===== src/rtl/mem_port_arbiter_if.sv =====
`default_nettype none
// ============================================================================
// Module      : mem_port_arbiter_if
// Description : Fetch, load/store and memory-macro signals of the shared RAM port.
// Revision    : 1.0 - initial release
// ============================================================================
interface mem_port_arbiter_if #(
    parameter int AW = 32,
    parameter int WD = 32
);
    logic          if_req;
    logic [AW-1:0] if_addr;
    logic          if_gnt;
    logic          if_rvalid;
    logic [WD-1:0] if_rdata;

    logic          d_req;
    logic          d_we;
    logic [AW-1:0] d_addr;
    logic [WD-1:0] d_wdata;
    logic          d_gnt;
    logic          d_rvalid;
    logic [WD-1:0] d_rdata;

    logic          mem_en;
    logic          mem_we;
    logic [AW-1:0] mem_addr;
    logic [WD-1:0] mem_wdata;
    logic [WD-1:0] mem_rdata;

    logic          stall;
    logic [31:0]   perf_conflicts;

    modport slave (
        input  if_req, if_addr, d_req, d_we, d_addr, d_wdata, mem_rdata,
        output if_gnt, if_rvalid, if_rdata, d_gnt, d_rvalid, d_rdata,
               mem_en, mem_we, mem_addr, mem_wdata, stall, perf_conflicts
    );

    modport master (
        output if_req, if_addr, d_req, d_we, d_addr, d_wdata, mem_rdata,
        input  if_gnt, if_rvalid, if_rdata, d_gnt, d_rvalid, d_rdata,
               mem_en, mem_we, mem_addr, mem_wdata, stall, perf_conflicts
    );
endinterface
`default_nettype wire


===== src/rtl/mem_port_arbiter.sv =====
`default_nettype none
// ============================================================================
// Module      : mem_port_arbiter
// Description : Shares one single-port RAM between fetch and load/store with
//               starvation-bounded data priority and one outstanding read.
//               Define ARB_PERF_CNT_EN to build the conflict counter.
// Revision    : 1.0 - initial release
// ============================================================================
module mem_port_arbiter #(
    parameter int AW         = 32,
    parameter int WD         = 32,
    parameter int RD_LAT     = 1,
    parameter int STARVE_MAX = 4
) (
    input wire logic          clk,
    input wire logic          rst,
    mem_port_arbiter_if.slave bus
);
    localparam logic [2:0] c_LAT        = 3'(RD_LAT);
    localparam logic [3:0] c_STARVE_MAX = 4'(STARVE_MAX);

    logic [2:0]    r_cnt;
    logic          r_owner;
    logic [3:0]    r_starve;

    logic          w_elig;
    logic          w_d_win;
    logic          w_if_win;
    logic          w_rd_gnt;
    logic          w_ret;
    logic [AW-1:0] w_addr;

    // cnt==1 is the return cycle, which may also launch the next access
    assign w_elig   = (r_cnt <= 3'd1);
    assign w_d_win  = w_elig & bus.d_req & ~(bus.if_req & (r_starve == c_STARVE_MAX));
    assign w_if_win = w_elig & bus.if_req & ~w_d_win;
    assign w_rd_gnt = w_if_win | (w_d_win & ~bus.d_we);
    assign w_ret    = (r_cnt == 3'd1);
    assign w_addr   = w_d_win ? bus.d_addr : (w_if_win ? bus.if_addr : {AW{1'b0}});

    always_ff @(posedge clk or negedge rst) begin
        if (!rst) begin
            r_cnt    <= 3'd0;
            r_owner  <= 1'b0;
            r_starve <= 4'd0;
        end else begin
            if (w_rd_gnt) begin
                r_cnt   <= c_LAT;
                r_owner <= w_d_win;
            end else if (r_cnt != 3'd0) begin
                r_cnt <= r_cnt - 3'd1;
            end

            if (w_if_win) begin
                r_starve <= 4'd0;
            end else if (w_elig && bus.if_req && w_d_win && (r_starve != c_STARVE_MAX)) begin
                r_starve <= r_starve + 4'd1;
            end
        end
    end

    assign bus.if_gnt    = w_if_win;
    assign bus.d_gnt     = w_d_win;
    assign bus.mem_en    = w_if_win | w_d_win;
    assign bus.mem_we    = w_d_win & bus.d_we;
    assign bus.mem_addr  = w_addr;
    assign bus.mem_wdata = (w_if_win | w_d_win) ? bus.d_wdata : {WD{1'b0}};

    assign bus.if_rvalid = w_ret & ~r_owner;
    assign bus.d_rvalid  = w_ret & r_owner;
    assign bus.if_rdata  = (w_ret & ~r_owner) ? bus.mem_rdata : {WD{1'b0}};
    assign bus.d_rdata   = (w_ret & r_owner) ? bus.mem_rdata : {WD{1'b0}};

    assign bus.stall = (bus.if_req & ~w_if_win) | (bus.d_req & ~w_d_win);

`ifdef ARB_PERF_CNT_EN
    logic [31:0] r_perf;

    always_ff @(posedge clk or negedge rst) begin
        if (!rst) begin
            r_perf <= 32'd0;
        end else if (w_elig && bus.if_req && bus.d_req) begin
            r_perf <= r_perf + 32'd1;
        end
    end

    assign bus.perf_conflicts = r_perf;
`else
    assign bus.perf_conflicts = 32'd0;
`endif
endmodule
`default_nettype wire

===== src/flat_wrapper.sv =====
// flat-port wrapper written by rule: the top's interface ports become plain ports
module mem_port_arbiter_flat 
#(
    parameter int AW         = 32,
    parameter int WD         = 32,
    parameter int RD_LAT     = 1,
    parameter int STARVE_MAX = 4
)
  (clk, rst, bus_if_req, bus_if_addr, bus_d_req, bus_d_we, bus_d_addr, bus_d_wdata, bus_mem_rdata, bus_if_gnt, bus_if_rvalid, bus_if_rdata, bus_d_gnt, bus_d_rvalid, bus_d_rdata, bus_mem_en, bus_mem_we, bus_mem_addr, bus_mem_wdata, bus_stall, bus_perf_conflicts);
  mem_port_arbiter_if #(.AW(AW), .WD(WD)) bus_i ();
  input wire logic clk;
  input wire logic rst;
  input wire logic [$bits(bus_i.if_req)-1:0] bus_if_req;
  input wire logic [$bits(bus_i.if_addr)-1:0] bus_if_addr;
  input wire logic [$bits(bus_i.d_req)-1:0] bus_d_req;
  input wire logic [$bits(bus_i.d_we)-1:0] bus_d_we;
  input wire logic [$bits(bus_i.d_addr)-1:0] bus_d_addr;
  input wire logic [$bits(bus_i.d_wdata)-1:0] bus_d_wdata;
  input wire logic [$bits(bus_i.mem_rdata)-1:0] bus_mem_rdata;
  output wire logic [$bits(bus_i.if_gnt)-1:0] bus_if_gnt;
  output wire logic [$bits(bus_i.if_rvalid)-1:0] bus_if_rvalid;
  output wire logic [$bits(bus_i.if_rdata)-1:0] bus_if_rdata;
  output wire logic [$bits(bus_i.d_gnt)-1:0] bus_d_gnt;
  output wire logic [$bits(bus_i.d_rvalid)-1:0] bus_d_rvalid;
  output wire logic [$bits(bus_i.d_rdata)-1:0] bus_d_rdata;
  output wire logic [$bits(bus_i.mem_en)-1:0] bus_mem_en;
  output wire logic [$bits(bus_i.mem_we)-1:0] bus_mem_we;
  output wire logic [$bits(bus_i.mem_addr)-1:0] bus_mem_addr;
  output wire logic [$bits(bus_i.mem_wdata)-1:0] bus_mem_wdata;
  output wire logic [$bits(bus_i.stall)-1:0] bus_stall;
  output wire logic [$bits(bus_i.perf_conflicts)-1:0] bus_perf_conflicts;
  assign bus_i.if_req = bus_if_req;
  assign bus_i.if_addr = bus_if_addr;
  assign bus_i.d_req = bus_d_req;
  assign bus_i.d_we = bus_d_we;
  assign bus_i.d_addr = bus_d_addr;
  assign bus_i.d_wdata = bus_d_wdata;
  assign bus_i.mem_rdata = bus_mem_rdata;
  assign bus_if_gnt = bus_i.if_gnt;
  assign bus_if_rvalid = bus_i.if_rvalid;
  assign bus_if_rdata = bus_i.if_rdata;
  assign bus_d_gnt = bus_i.d_gnt;
  assign bus_d_rvalid = bus_i.d_rvalid;
  assign bus_d_rdata = bus_i.d_rdata;
  assign bus_mem_en = bus_i.mem_en;
  assign bus_mem_we = bus_i.mem_we;
  assign bus_mem_addr = bus_i.mem_addr;
  assign bus_mem_wdata = bus_i.mem_wdata;
  assign bus_stall = bus_i.stall;
  assign bus_perf_conflicts = bus_i.perf_conflicts;
  mem_port_arbiter #(.AW(AW), .WD(WD), .RD_LAT(RD_LAT), .STARVE_MAX(STARVE_MAX)) u_core (.clk(clk), .rst(rst), .bus(bus_i));
endmodule

===== config.mk =====
export PLATFORM = ihp-sg13g2
export DESIGN_NAME = mem_port_arbiter_flat
export DESIGN_NICKNAME = d
export VERILOG_FILES = /design/src/rtl/mem_port_arbiter_if.sv /design/src/rtl/mem_port_arbiter.sv /design/src/flat_wrapper.sv
export SDC_FILE = /design/constraint.sdc
export NUM_CORES = 1
export LEC_CHECK = 0
export ABC_AREA = 1
export BUFFER_PORTS_ARGS = -buffer_cell sg13g2_buf_2
export CAP_MARGIN = 40
export CORE_MARGIN = 20
export CORE_UTILIZATION = 35
export CTS_CLUSTER_DIAMETER = 200
export DETAILED_ROUTE_END_ITERATION = 8
export GPL_ROUTABILITY_DRIVEN = 1
export PLACE_DENSITY = 0.89
export SLEW_MARGIN = 10
export SYNTH_ARGS = -nofsm -noshare
export SYNTH_HDL_FRONTEND = slang
export SYNTH_SLANG_ARGS = --single-unit

===== constraint.sdc =====
create_clock -name clk -period 3.12 [get_ports clk]
set_clock_uncertainty 0.05 [all_clocks]
set_input_delay 0.624 -clock clk [delete_from_list [all_inputs] [get_ports clk]]
set_output_delay 0.624 -clock clk [all_outputs]
set_load 0.05 [all_outputs]

==> results.toml, run 1 <==
[run_status]
outcome = "finished, final reports clean"

[grt]
grt_pass1_wl_um = 21200
grt_usage_pct = 11.1
grt_max_degree = 9
overflow = 0
antenna_found_initial = 0
grt_pass1_vias = 2708

[timing]
max_slew_margin_pct = 88.7
period_needed_ns = 2.61
setup-tns-final_ns = 0
setup_viol = 0
slew_violations = 0
finalCritPeriodShare_pct = 83.8
rsz0062_at_grt = "no"
hold_viol_final = 0
fanout_violations = 0
worst_slew_pin_slew_ns = 0.284
fmax_ghz = 0.382

[synthesis]
yosysSeqAreaShare_pct = 12.9
syn_area_mm2 = 0.00304
synth_area_per_cell_um2 = 8.80
syn_inst = 345
synth_warnings = 1
synth_cell_types = 19
ys_ff_latch = 8

[flow_run]
drv_cap = 0

[final_layout]
syn2layout_area_growth_pct = 79.6
diodes = 0
drive_gt1_share_pct = 45.1
multi_input_area_mm2 = 0.00191
num-fill-cells = 479
regArea_um2 = 392
final_util_pct = 67.7
fin_nets = 756

[power_and_ir_drop]
sequentialPowerShare_pct = 20.9
switching_share_pct = 54.9
power_mw = 0.752
power_density_mw_per_mm2 = 138
clockPowerShare_pct = 7.9
internal_power_mw = 0.339
p_switching_mw = 0.413
p_comb_share_pct = 71.2
peakVddDrop_v = 0.00211
p_leak_nw = 195

[worst_setup_path]
crit_required_ns = 2.45
path_common_cell = "buf_1"
cp_top_family = "buffers and inverters"
slowest_delay_ns = 0.19
worstPathArrival_ns = 1.94
path_cells = "buf_2, inv_1, nor2_1, nand3_1, nand2_2, buf_1, buf_1, buf_1, nand3_1, nand2_1, buf_2"
cp.buffers_inverters = 6
worst_setup_path_end_kind = "output pin"
worst-setup-path-type = "in2out"
cp_slowest_cell = "buf_1"
worst-path-max-fanout = 8
start_kind = "input port"

[routing]
first_iter_violations = 135
routed_wirelength_um = 15200
dr.pass1.iters = 4
wl_per_cell_um = 24.5
detail-route-antenna-nets = 0
avgViaCountPerCell = 4.47
drc_errors = 0
vias = 2776

[clocking]
clock_latency_ns = 0.17
cts_max_level = 1
postCtsSetupRepairBufs = 0
cts_tree = "done"
cts-root-buf = "buf_4"
clk_pin_slew_worst_paths_ns = 0.03
cts_sinks = 8
cts_buffer_depth = 2
cts_hold_buf = 0
postCtsResizedCells = 0
cts-buffers-inserted = 3

[floorplan]
dieArea_mm2 = 0.0177
initial_utilization_pct = 37.7
n_tap_cell = 0
core_mm2 = 0.00805
placementRows = 23
chipWidth_um = 133
die_h_um = 133
pin_count = 300

[place]
place.gp.congestion = 0.645
io_buffers = 267
dp_hpwl_um = 14100

[hold_path]
holdCritPathClass = "reg2reg"
## cell usage in the layout, fill, tap and decap left out, types with 2 or more instances in the layout
cell | Yosys | final
buf_2 | 13 | 269
nand2_2 | 3 | 3
tielo | 1 | 32
nand3_1 | 40 | 40
dfrbpq_1 | 8 | 8
nor3_1 | 2 | 2
inv_2 | 3 | 3
buf_4 | 3 | 3
buf_1 | 32 | 24
nand2_1 | 82 | 82
a21oi_1 | 2 | 2
nor2b_1 | 35 | 35
xnor2_1 | 2 | 2
inv_1 | 43 | 43
nor2_1 | 70 | 70
## sequential cells by signal (all words and copies together) (netlist names)
name             count
u_core.r_owner       1
u_core.r_starve      4
u_core.r_cnt         3
## cells by family after synthesis
logic type / share of synthesized area, %
AOI/OAI and AO/OA: 0.896
xor gates and xnor gates: 0.956
buffers and inverters: 24.1
DFF: 12.9
other: 0.239
and+or+nand+nor: 60.9
## worst min-delay path, delay by kind of cell, from the launching register on
family | cells | cell delay (ns)
buffers and inverters | 1 | 0.04
AOI/OAI and AO/OA | 1 | 0.03
DFF | 1 | 0.21
## cell usage after synthesis
| master | n | share of area, % |
|---|---|---|
| nand2_1 | 82 | 20 |
| nor2_1 | 70 | 17 |
| inv_1 | 43 | 7.7 |
| nand3_1 | 40 | 12 |
| nor2b_1 | 35 | 10 |
| buf_1 | 32 | 7.6 |
| buf_2 | 13 | 3.9 |
| dfrbpq_1 | 8 | 13 |
| buf_4 | 3 | 1.4 |
| buf_8 | 3 | 2.3 |
| inv_2 | 3 | 0.72 |
| nand2_2 | 3 | 1.1 |
| a21oi_1 | 2 | 0.60 |
| nor3_1 | 2 | 0.60 |
| xnor2_1 | 2 | 0.96 |
| inv_4 | 1 | 0.36 |
| nor3_2 | 1 | 0.54 |
| o21ai_1 | 1 | 0.30 |
| tielo | 1 | 0.24 |
## cell type report
type,count,area share [%]
multi-input combinational,238,35.0
clock buffer,3,0.798
sequential,8,7.18
timing repair buffer,293,47.9
inverter,47,4.89
tie,32,4.26
## power groups by stage
stage	clock network [mW]	logic [mW]	registers [mW]
floorplan	0	0.372	0.157
global placement	0	0.524	0.158
detailed placement	0	0.532	0.158
CTS	0.0592	0.533	0.157
global route	0.0640	0.563	0.158
finish	0.0596	0.536	0.157
## per-layer routing
layer   routed length, um  track usage, %
Metal2               8620            29.5
Metal4                177               0
Metal3               6430            16.6
Metal5                  0               0
## per-stage QoR
step	cell area, um^2	std cells	hold slack (ns)	setup slack [ns]
after floorplan	3260	376	0.225	0.929
after global placement	5410	618	0.244	0.655
after global routing	5460	621	0.284	0.368
after CTS	5460	621	0.270	0.500
final	5460	621	0.267	0.505
after detailed placement	5410	618	0.260	0.504
## worst paths after layout
| check | start | end | slack [ns] | cells after the start |
|---|---|---|---|---|
| hold / removal | u_core.r_cnt[2] | u_core.r_cnt[2] | 0.27 | 2 |
| max in group asynchronous | rst | u_core.r_starve[2] | 2.34 | 1 |
| setup / recovery | bus_if_req | bus_mem_addr[13] | 0.51 | 11 |
| setup reg to reg | u_core.r_cnt[2] | u_core.r_starve[2] | 2.00 | 5 |
| hold reg to reg | u_core.r_cnt[2] | u_core.r_cnt[2] | 0.27 | 2 |
| min in group asynchronous | rst | u_core.r_cnt[1] | 0.66 | 1 |
No activity file was read; power rests on OpenSTA's default activity.
==> run 2, diff against run 1 <==
- CORE_UTILIZATION: 35 -> 32
- PLACE_DENSITY: 0.89 -> 0.82
- clock period: 3.12 -> 2.5 ns (I/O delays scaled with it)
==> run 2 against run 1 <==
Worst hold slack got worse by 0.0056 ns. Largest power group unchanged. Register-to-register slack got worse by 0.71 ns. Largest cell class unchanged. Cell count grew 0.48%.
==> results.toml, run 2 (synthesized netlist as in run 1, its figures left out) <==
[grt]
overflow = 0
grt_max_degree = 9
grt_usage_pct = 10.7
grt_pass1_wl_um = 22100
antenna_found_initial = 0
grt_pass1_vias = 2744

[final_layout]
regArea_um2 = 392
reg_top3 = "u_core.r_starve: 4 flops, u_core.r_cnt: 3 flops, u_core.r_owner: 1 flops"
multi_input_area_mm2 = 0.00191
top_register = "u_core.r_starve"
diodes = 0
finalNonFillerCells = 624
largest_reg_flops = 4
layout.cells.most_common_list = "buf_2 (267), nand2_1 (82), nor2_1 (70)"
fin_nets = 759
layout_commonest_cell = "buf_2"
num-fill-cells = 577
fin_area_mm2 = 0.00547
drive_gt1_share_pct = 44.6
syn2layout_area_growth_pct = 80.2

[worst_setup_path]
crit_required_ns = 1.95
r2r_cells = 5
rrSetupSlack_ns = 1.29
worst-path-max-fanout = 8
worst-setup-path-type = "in2out"
worst_setup_path_end_kind = "output pin"
start_kind = "input port"
reg2reg_from = "u_core.r_cnt[2]"
r2r-end = "u_core.r_owner"
worstPathArrival_ns = 1.59

[clocking]
postCtsSetupRepairBufs = 0
cts-root-buf = "buf_4"
cts_max_level = 1
postCtsResizedCells = 0
cts_hold_buf = 0
cts_tree = "done"
cts_sinks = 8
clk_pin_slew_worst_paths_ns = 0.04
cts_buffer_depth = 2
cts-buffers-inserted = 3
clock_latency_ns = 0.17

[power_and_ir_drop]
p_leak_nw = 259
p_switching_mw = 0.518
peakVddDrop_v = 0.00312
p_comb_share_pct = 71.3
clockPowerShare_pct = 7.8
sequentialPowerShare_pct = 20.9
internal_power_mw = 0.424
switching_share_pct = 55.0
power_density_mw_per_mm2 = 172

[floorplan]
pin_count = 300
chipWidth_um = 137
dieArea_mm2 = 0.0189
die_h_um = 137
initial_utilization_pct = 33.1
core_mm2 = 0.00916
n_tap_cell = 0
placementRows = 25

[timing]
hold_viol_final = 0
max_slew_margin_pct = 87.7
worst_slew_pin_slew_ns = 0.307
rsz0062_at_grt = "no"
layout_setup_ws_ns = 0.357
fanout_violations = 0
period_needed_ns = 2.14
setup_viol = 0
finalCritPeriodShare_pct = 85.7
slew_violations = 0
setup-tns-final_ns = 0
whs_ns = 0.261
fmax_ghz = 0.467

[hold_path]
min_from = "u_core.r_owner"
hold_end = "u_core.r_owner"
hold_depth = 2
holdCritPathClass = "reg2reg"

[routing]
routed_wirelength_um = 15500
detail-route-antenna-nets = 0
first_iter_violations = 106
dr.pass1.iters = 4
wl_per_cell_um = 24.8
avgViaCountPerCell = 4.52
drc_errors = 0
vias = 2821

[run_status]
outcome = "finished, final reports clean"

[flow_run]
drv_cap = 0

[place]
place_ws_ns = 0.359
place.gp.congestion = 0.652
place_area_mm2 = 0.00543
dp_hpwl_um = 14300
io_buffers = 267
dp_cells = 621
## run 2: cell count changes in the layout (fill, tap and decap cells not counted)
cell   delta
buf_1     +5
buf_2     -2
## run 2: worst max-delay path by stage
stage                         start  slack, ns          endpoint  depth (start not counted)
floorplan           u_core.r_cnt[2]       0.46   bus_d_rdata[10]                          6
global placement          bus_d_req       0.38  bus_mem_addr[18]                          8
detailed placement       bus_if_req       0.36  bus_mem_addr[13]                         10
CTS                      bus_if_req       0.35  bus_mem_addr[13]                         10
global route             bus_if_req       0.19  bus_mem_addr[13]                         10
finish                   bus_if_req       0.36  bus_mem_addr[13]                         10
## run 2: worst max-delay path: stages
cell,delay [ns]
buf_2,0.07
inv_1,0.04
nor2_1,0.07
nand3_1,0.16
nand2_2,0.10
buf_1,0.16
buf_1,0.19
nand3_1,0.10
nand2_1,0.05
buf_2,0.15
## run 2: through the flow
step,utilization (%),power (mW)
after floorplan,-,0.660
after global placement,59.3,0.855
after detailed placement,59.3,0.866
after CTS,59.7,0.941
after global routing,59.7,0.987
final,59.7,0.942
## run 2: area by class of cell
class                      instances  share of cell area (%)
clock buffer                       3                   0.795
inverter                          47                    4.87
multi-input combinational        238                    34.8
sequential                         8                    7.16
tie                               32                    4.24
timing repair buffer             296                    48.1
## run 2: power by group through the flow
stage          clock network (mW)  registers [mW]  logic, mW
6_report                   0.0737           0.197      0.672
5_1_grt                    0.0822           0.198      0.708
4_1_cts                    0.0762           0.197      0.669
3_5_place_dp                    0           0.198      0.667
3_3_place_gp                    0           0.198      0.658
2_1_floorplan                   0           0.196      0.465
## run 2: routing by layer
metal | track usage [%] | wire, um
Metal4 | 0 | 307
Metal2 | 27.5 | 8290
Metal3 | 16.8 | 6890
Metal5 | 0 | 0
==> run 3, diff against run 2 <==
--- a/config.mk
+++ b/config.mk
@@ -14,4 +14,5 @@
 export DETAILED_ROUTE_END_ITERATION = 8
 export GPL_ROUTABILITY_DRIVEN = 1
+export GPL_TIMING_DRIVEN = 0
 export PLACE_DENSITY = 0.82
 export SLEW_MARGIN = 10
==> constraint.sdc (replaced) <==
create_clock -name clk -period 2.5 [get_ports clk]
set_clock_uncertainty 0.05 [all_clocks]
set_input_delay 0.625 -clock clk [delete_from_list [all_inputs] [get_ports clk]]
set_output_delay 0.625 -clock clk [all_outputs]
set_load 0.05 [all_outputs]
==> run 3 against run 2 <==
Die area did not move. Global-route usage rose by 0.14 points. Register-to-register slack got worse by 0.08 ns. Cell count rose by 7.2%. Clock-buffer cell count did not move. Sequential cell count did not move. Power rose by 3.1%. Utilization rose by 4.7 points. Wire length rose by 1.5%. Critical path type unchanged. Largest power group unchanged.
==> results.toml, run 3 (synthesized netlist as in run 1, its figures left out) <==
[worst_setup_path]
path_common_cell = "buf_2"
cp_slowest_cell = "buf_2"
cp_top_family = "buffers and inverters"
slowest_delay_ns = 0.15
worstPathArrival_ns = 1.70
worst-path-max-fanout = 8
worst-setup-path-type = "in2out"
crit_required_ns = 1.82
cp.buffers_inverters = 7
startpoint = "bus_d_req"
worst_setup_path_end_kind = "output pin"
start_kind = "input port"
path_cells = "buf_2, inv_1, nor3_2, nor2b_1, buf_2, buf_2, buf_4, buf_2, nand2_1, nand2_1, buf_2"
reg2reg_from = "u_core.r_cnt[2]"

[hold_path]
min_from = "u_core.r_cnt[2]"
holdCritPathClass = "reg2reg"

[routing]
dr.pass1.iters = 4
wl_metal3_um = 7020
wl_metal4_um = 331
wl_metal2_um = 8370
drc_errors = 0
avgViaCountPerCell = 4.30
first_iter_violations = 130
routed_wirelength_um = 15700
detail-route-antenna-nets = 0
vias = 2878
wl_per_cell_um = 23.5

[grt]
overflow = 0
grt_pass1_vias = 2807
grt_pass1_wl_um = 22300
grt_usage_pct = 10.9
antenna_found_initial = 0
grt_max_degree = 9

[clocking]
cts_max_level = 1
cts_sinks = 8
clk_pin_slew_worst_paths_ns = 0.04
cts-buffers-inserted = 3
cts_buffer_depth = 2
cts_tree = "done"
cts-root-buf = "buf_4"
cts_hold_buf = 0
clock_latency_ns = 0.16

[power_and_ir_drop]
p_leak_nw = 233
switching_share_pct = 53.9
peakVddDrop_v = 0.00184
clockPowerShare_pct = 7.5
internal_power_mw = 0.447
sequentialPowerShare_pct = 20.3
power_density_mw_per_mm2 = 165
p_comb_share_pct = 72.2
p_switching_mw = 0.524

[floorplan]
placementRows = 25
n_tap_cell = 0
chipWidth_um = 137
dieArea_mm2 = 0.0189
initial_utilization_pct = 33.1
core_mm2 = 0.00916
die_h_um = 137
pin_count = 300

[final_layout]
num-fill-cells = 583
layout_commonest_cell = "buf_2"
layout.cells.most_common_list = "buf_2 (284), nand2_1 (82), nor2_1 (70)"
largest_reg_flops = 4
diodes = 0
reg_top3 = "u_core.r_starve: 4 flops, u_core.r_cnt: 3 flops, u_core.r_owner: 1 flops"
fin_nets = 804
top_register = "u_core.r_starve"
syn2layout_area_growth_pct = 94.3
final_util_pct = 64.4
drive_gt1_share_pct = 45.0

[run_status]
outcome = "finished, final reports clean"

[timing]
period_needed_ns = 2.38
setup-tns-final_ns = 0
setup_viol = 0
hold_viol_final = 0
slew_violations = 0
rsz0062_at_grt = "no"
fanout_violations = 0
finalCritPeriodShare_pct = 95.1
worst_slew_pin_slew_ns = 0.172
fmax_ghz = 0.421
max_slew_margin_pct = 93.1

[flow_run]
drv_cap = 0

[place]
io_buffers = 267
dp_hpwl_um = 14500
place.gp.congestion = 0.661
-- run 3: what timing repair did --
item / 4_1_cts / 5_1_grt
setup endpoints to repair: 23 / 36
gates resized for setup: 1 / 3
setup buffers: 0 / 3
-- run 3: layer usage --
metal,share of wire (%),global-route usage [%],vias up
Metal3,45,17.3,61
Metal1,-,-,1606
Metal4,2.1,0.294,0
Metal2,53,27.1,1211
Metal5,0,0,-
-- run 3: metrics by stage --
step                hold slack [ns]  instance area, um^2  power [mW]  worst slack, ns  cells
CTS                           0.262                 5880       0.967           0.0592    666
global route                  0.276                 5900        1.02          0.00270    669
floorplan                     0.225                 3260       0.660            0.307    376
global placement              0.235                 5680       0.872            0.304    643
finish                        0.261                 5900       0.971            0.123    669
detailed placement            0.252                 5830       0.893         -0.00714    663
-- run 3: worst min-delay path, cell delays in order, from the launching register on --
cell,delay [ns]
dfrbpq_1,0.21
inv_1,0.04
a21oi_1,0.03
-- run 3: final timing paths --
| path | slack (ns) | cells after the start | end |
|---|---|---|---|
| setup / recovery | 0.12 | 11 | bus_mem_addr[20] |
| hold / removal | 0.26 | 2 | u_core.r_cnt[2] |
| setup reg to reg | 1.21 | 8 | u_core.r_starve[2] |
| hold reg to reg | 0.26 | 2 | u_core.r_cnt[2] |
| max in group asynchronous | 1.71 | 1 | u_core.r_starve[1] |
| min in group asynchronous | 0.66 | 1 | u_core.r_owner |
-- run 3: power groups by stage --
stage	combinational, mW	clock [mW]	sequential [mW]
floorplan	0.465	0	0.196
global placement	0.674	0	0.198
detailed placement	0.694	0	0.199
CTS	0.696	0.0736	0.197
global route	0.739	0.0785	0.198
finish	0.701	0.0725	0.197
-- run 3: layout make-up --
cell class	instances	area, um^2	share of cell area, %
repair buffers	290	2600	44.0
multi-input cells	238	1910	32.3
plain buffers	51	464	7.87
flip-flops and latches	8	392	6.64
inverters	47	267	4.52
tie cells	32	232	3.93
clock buffers	3	43.5	0.738
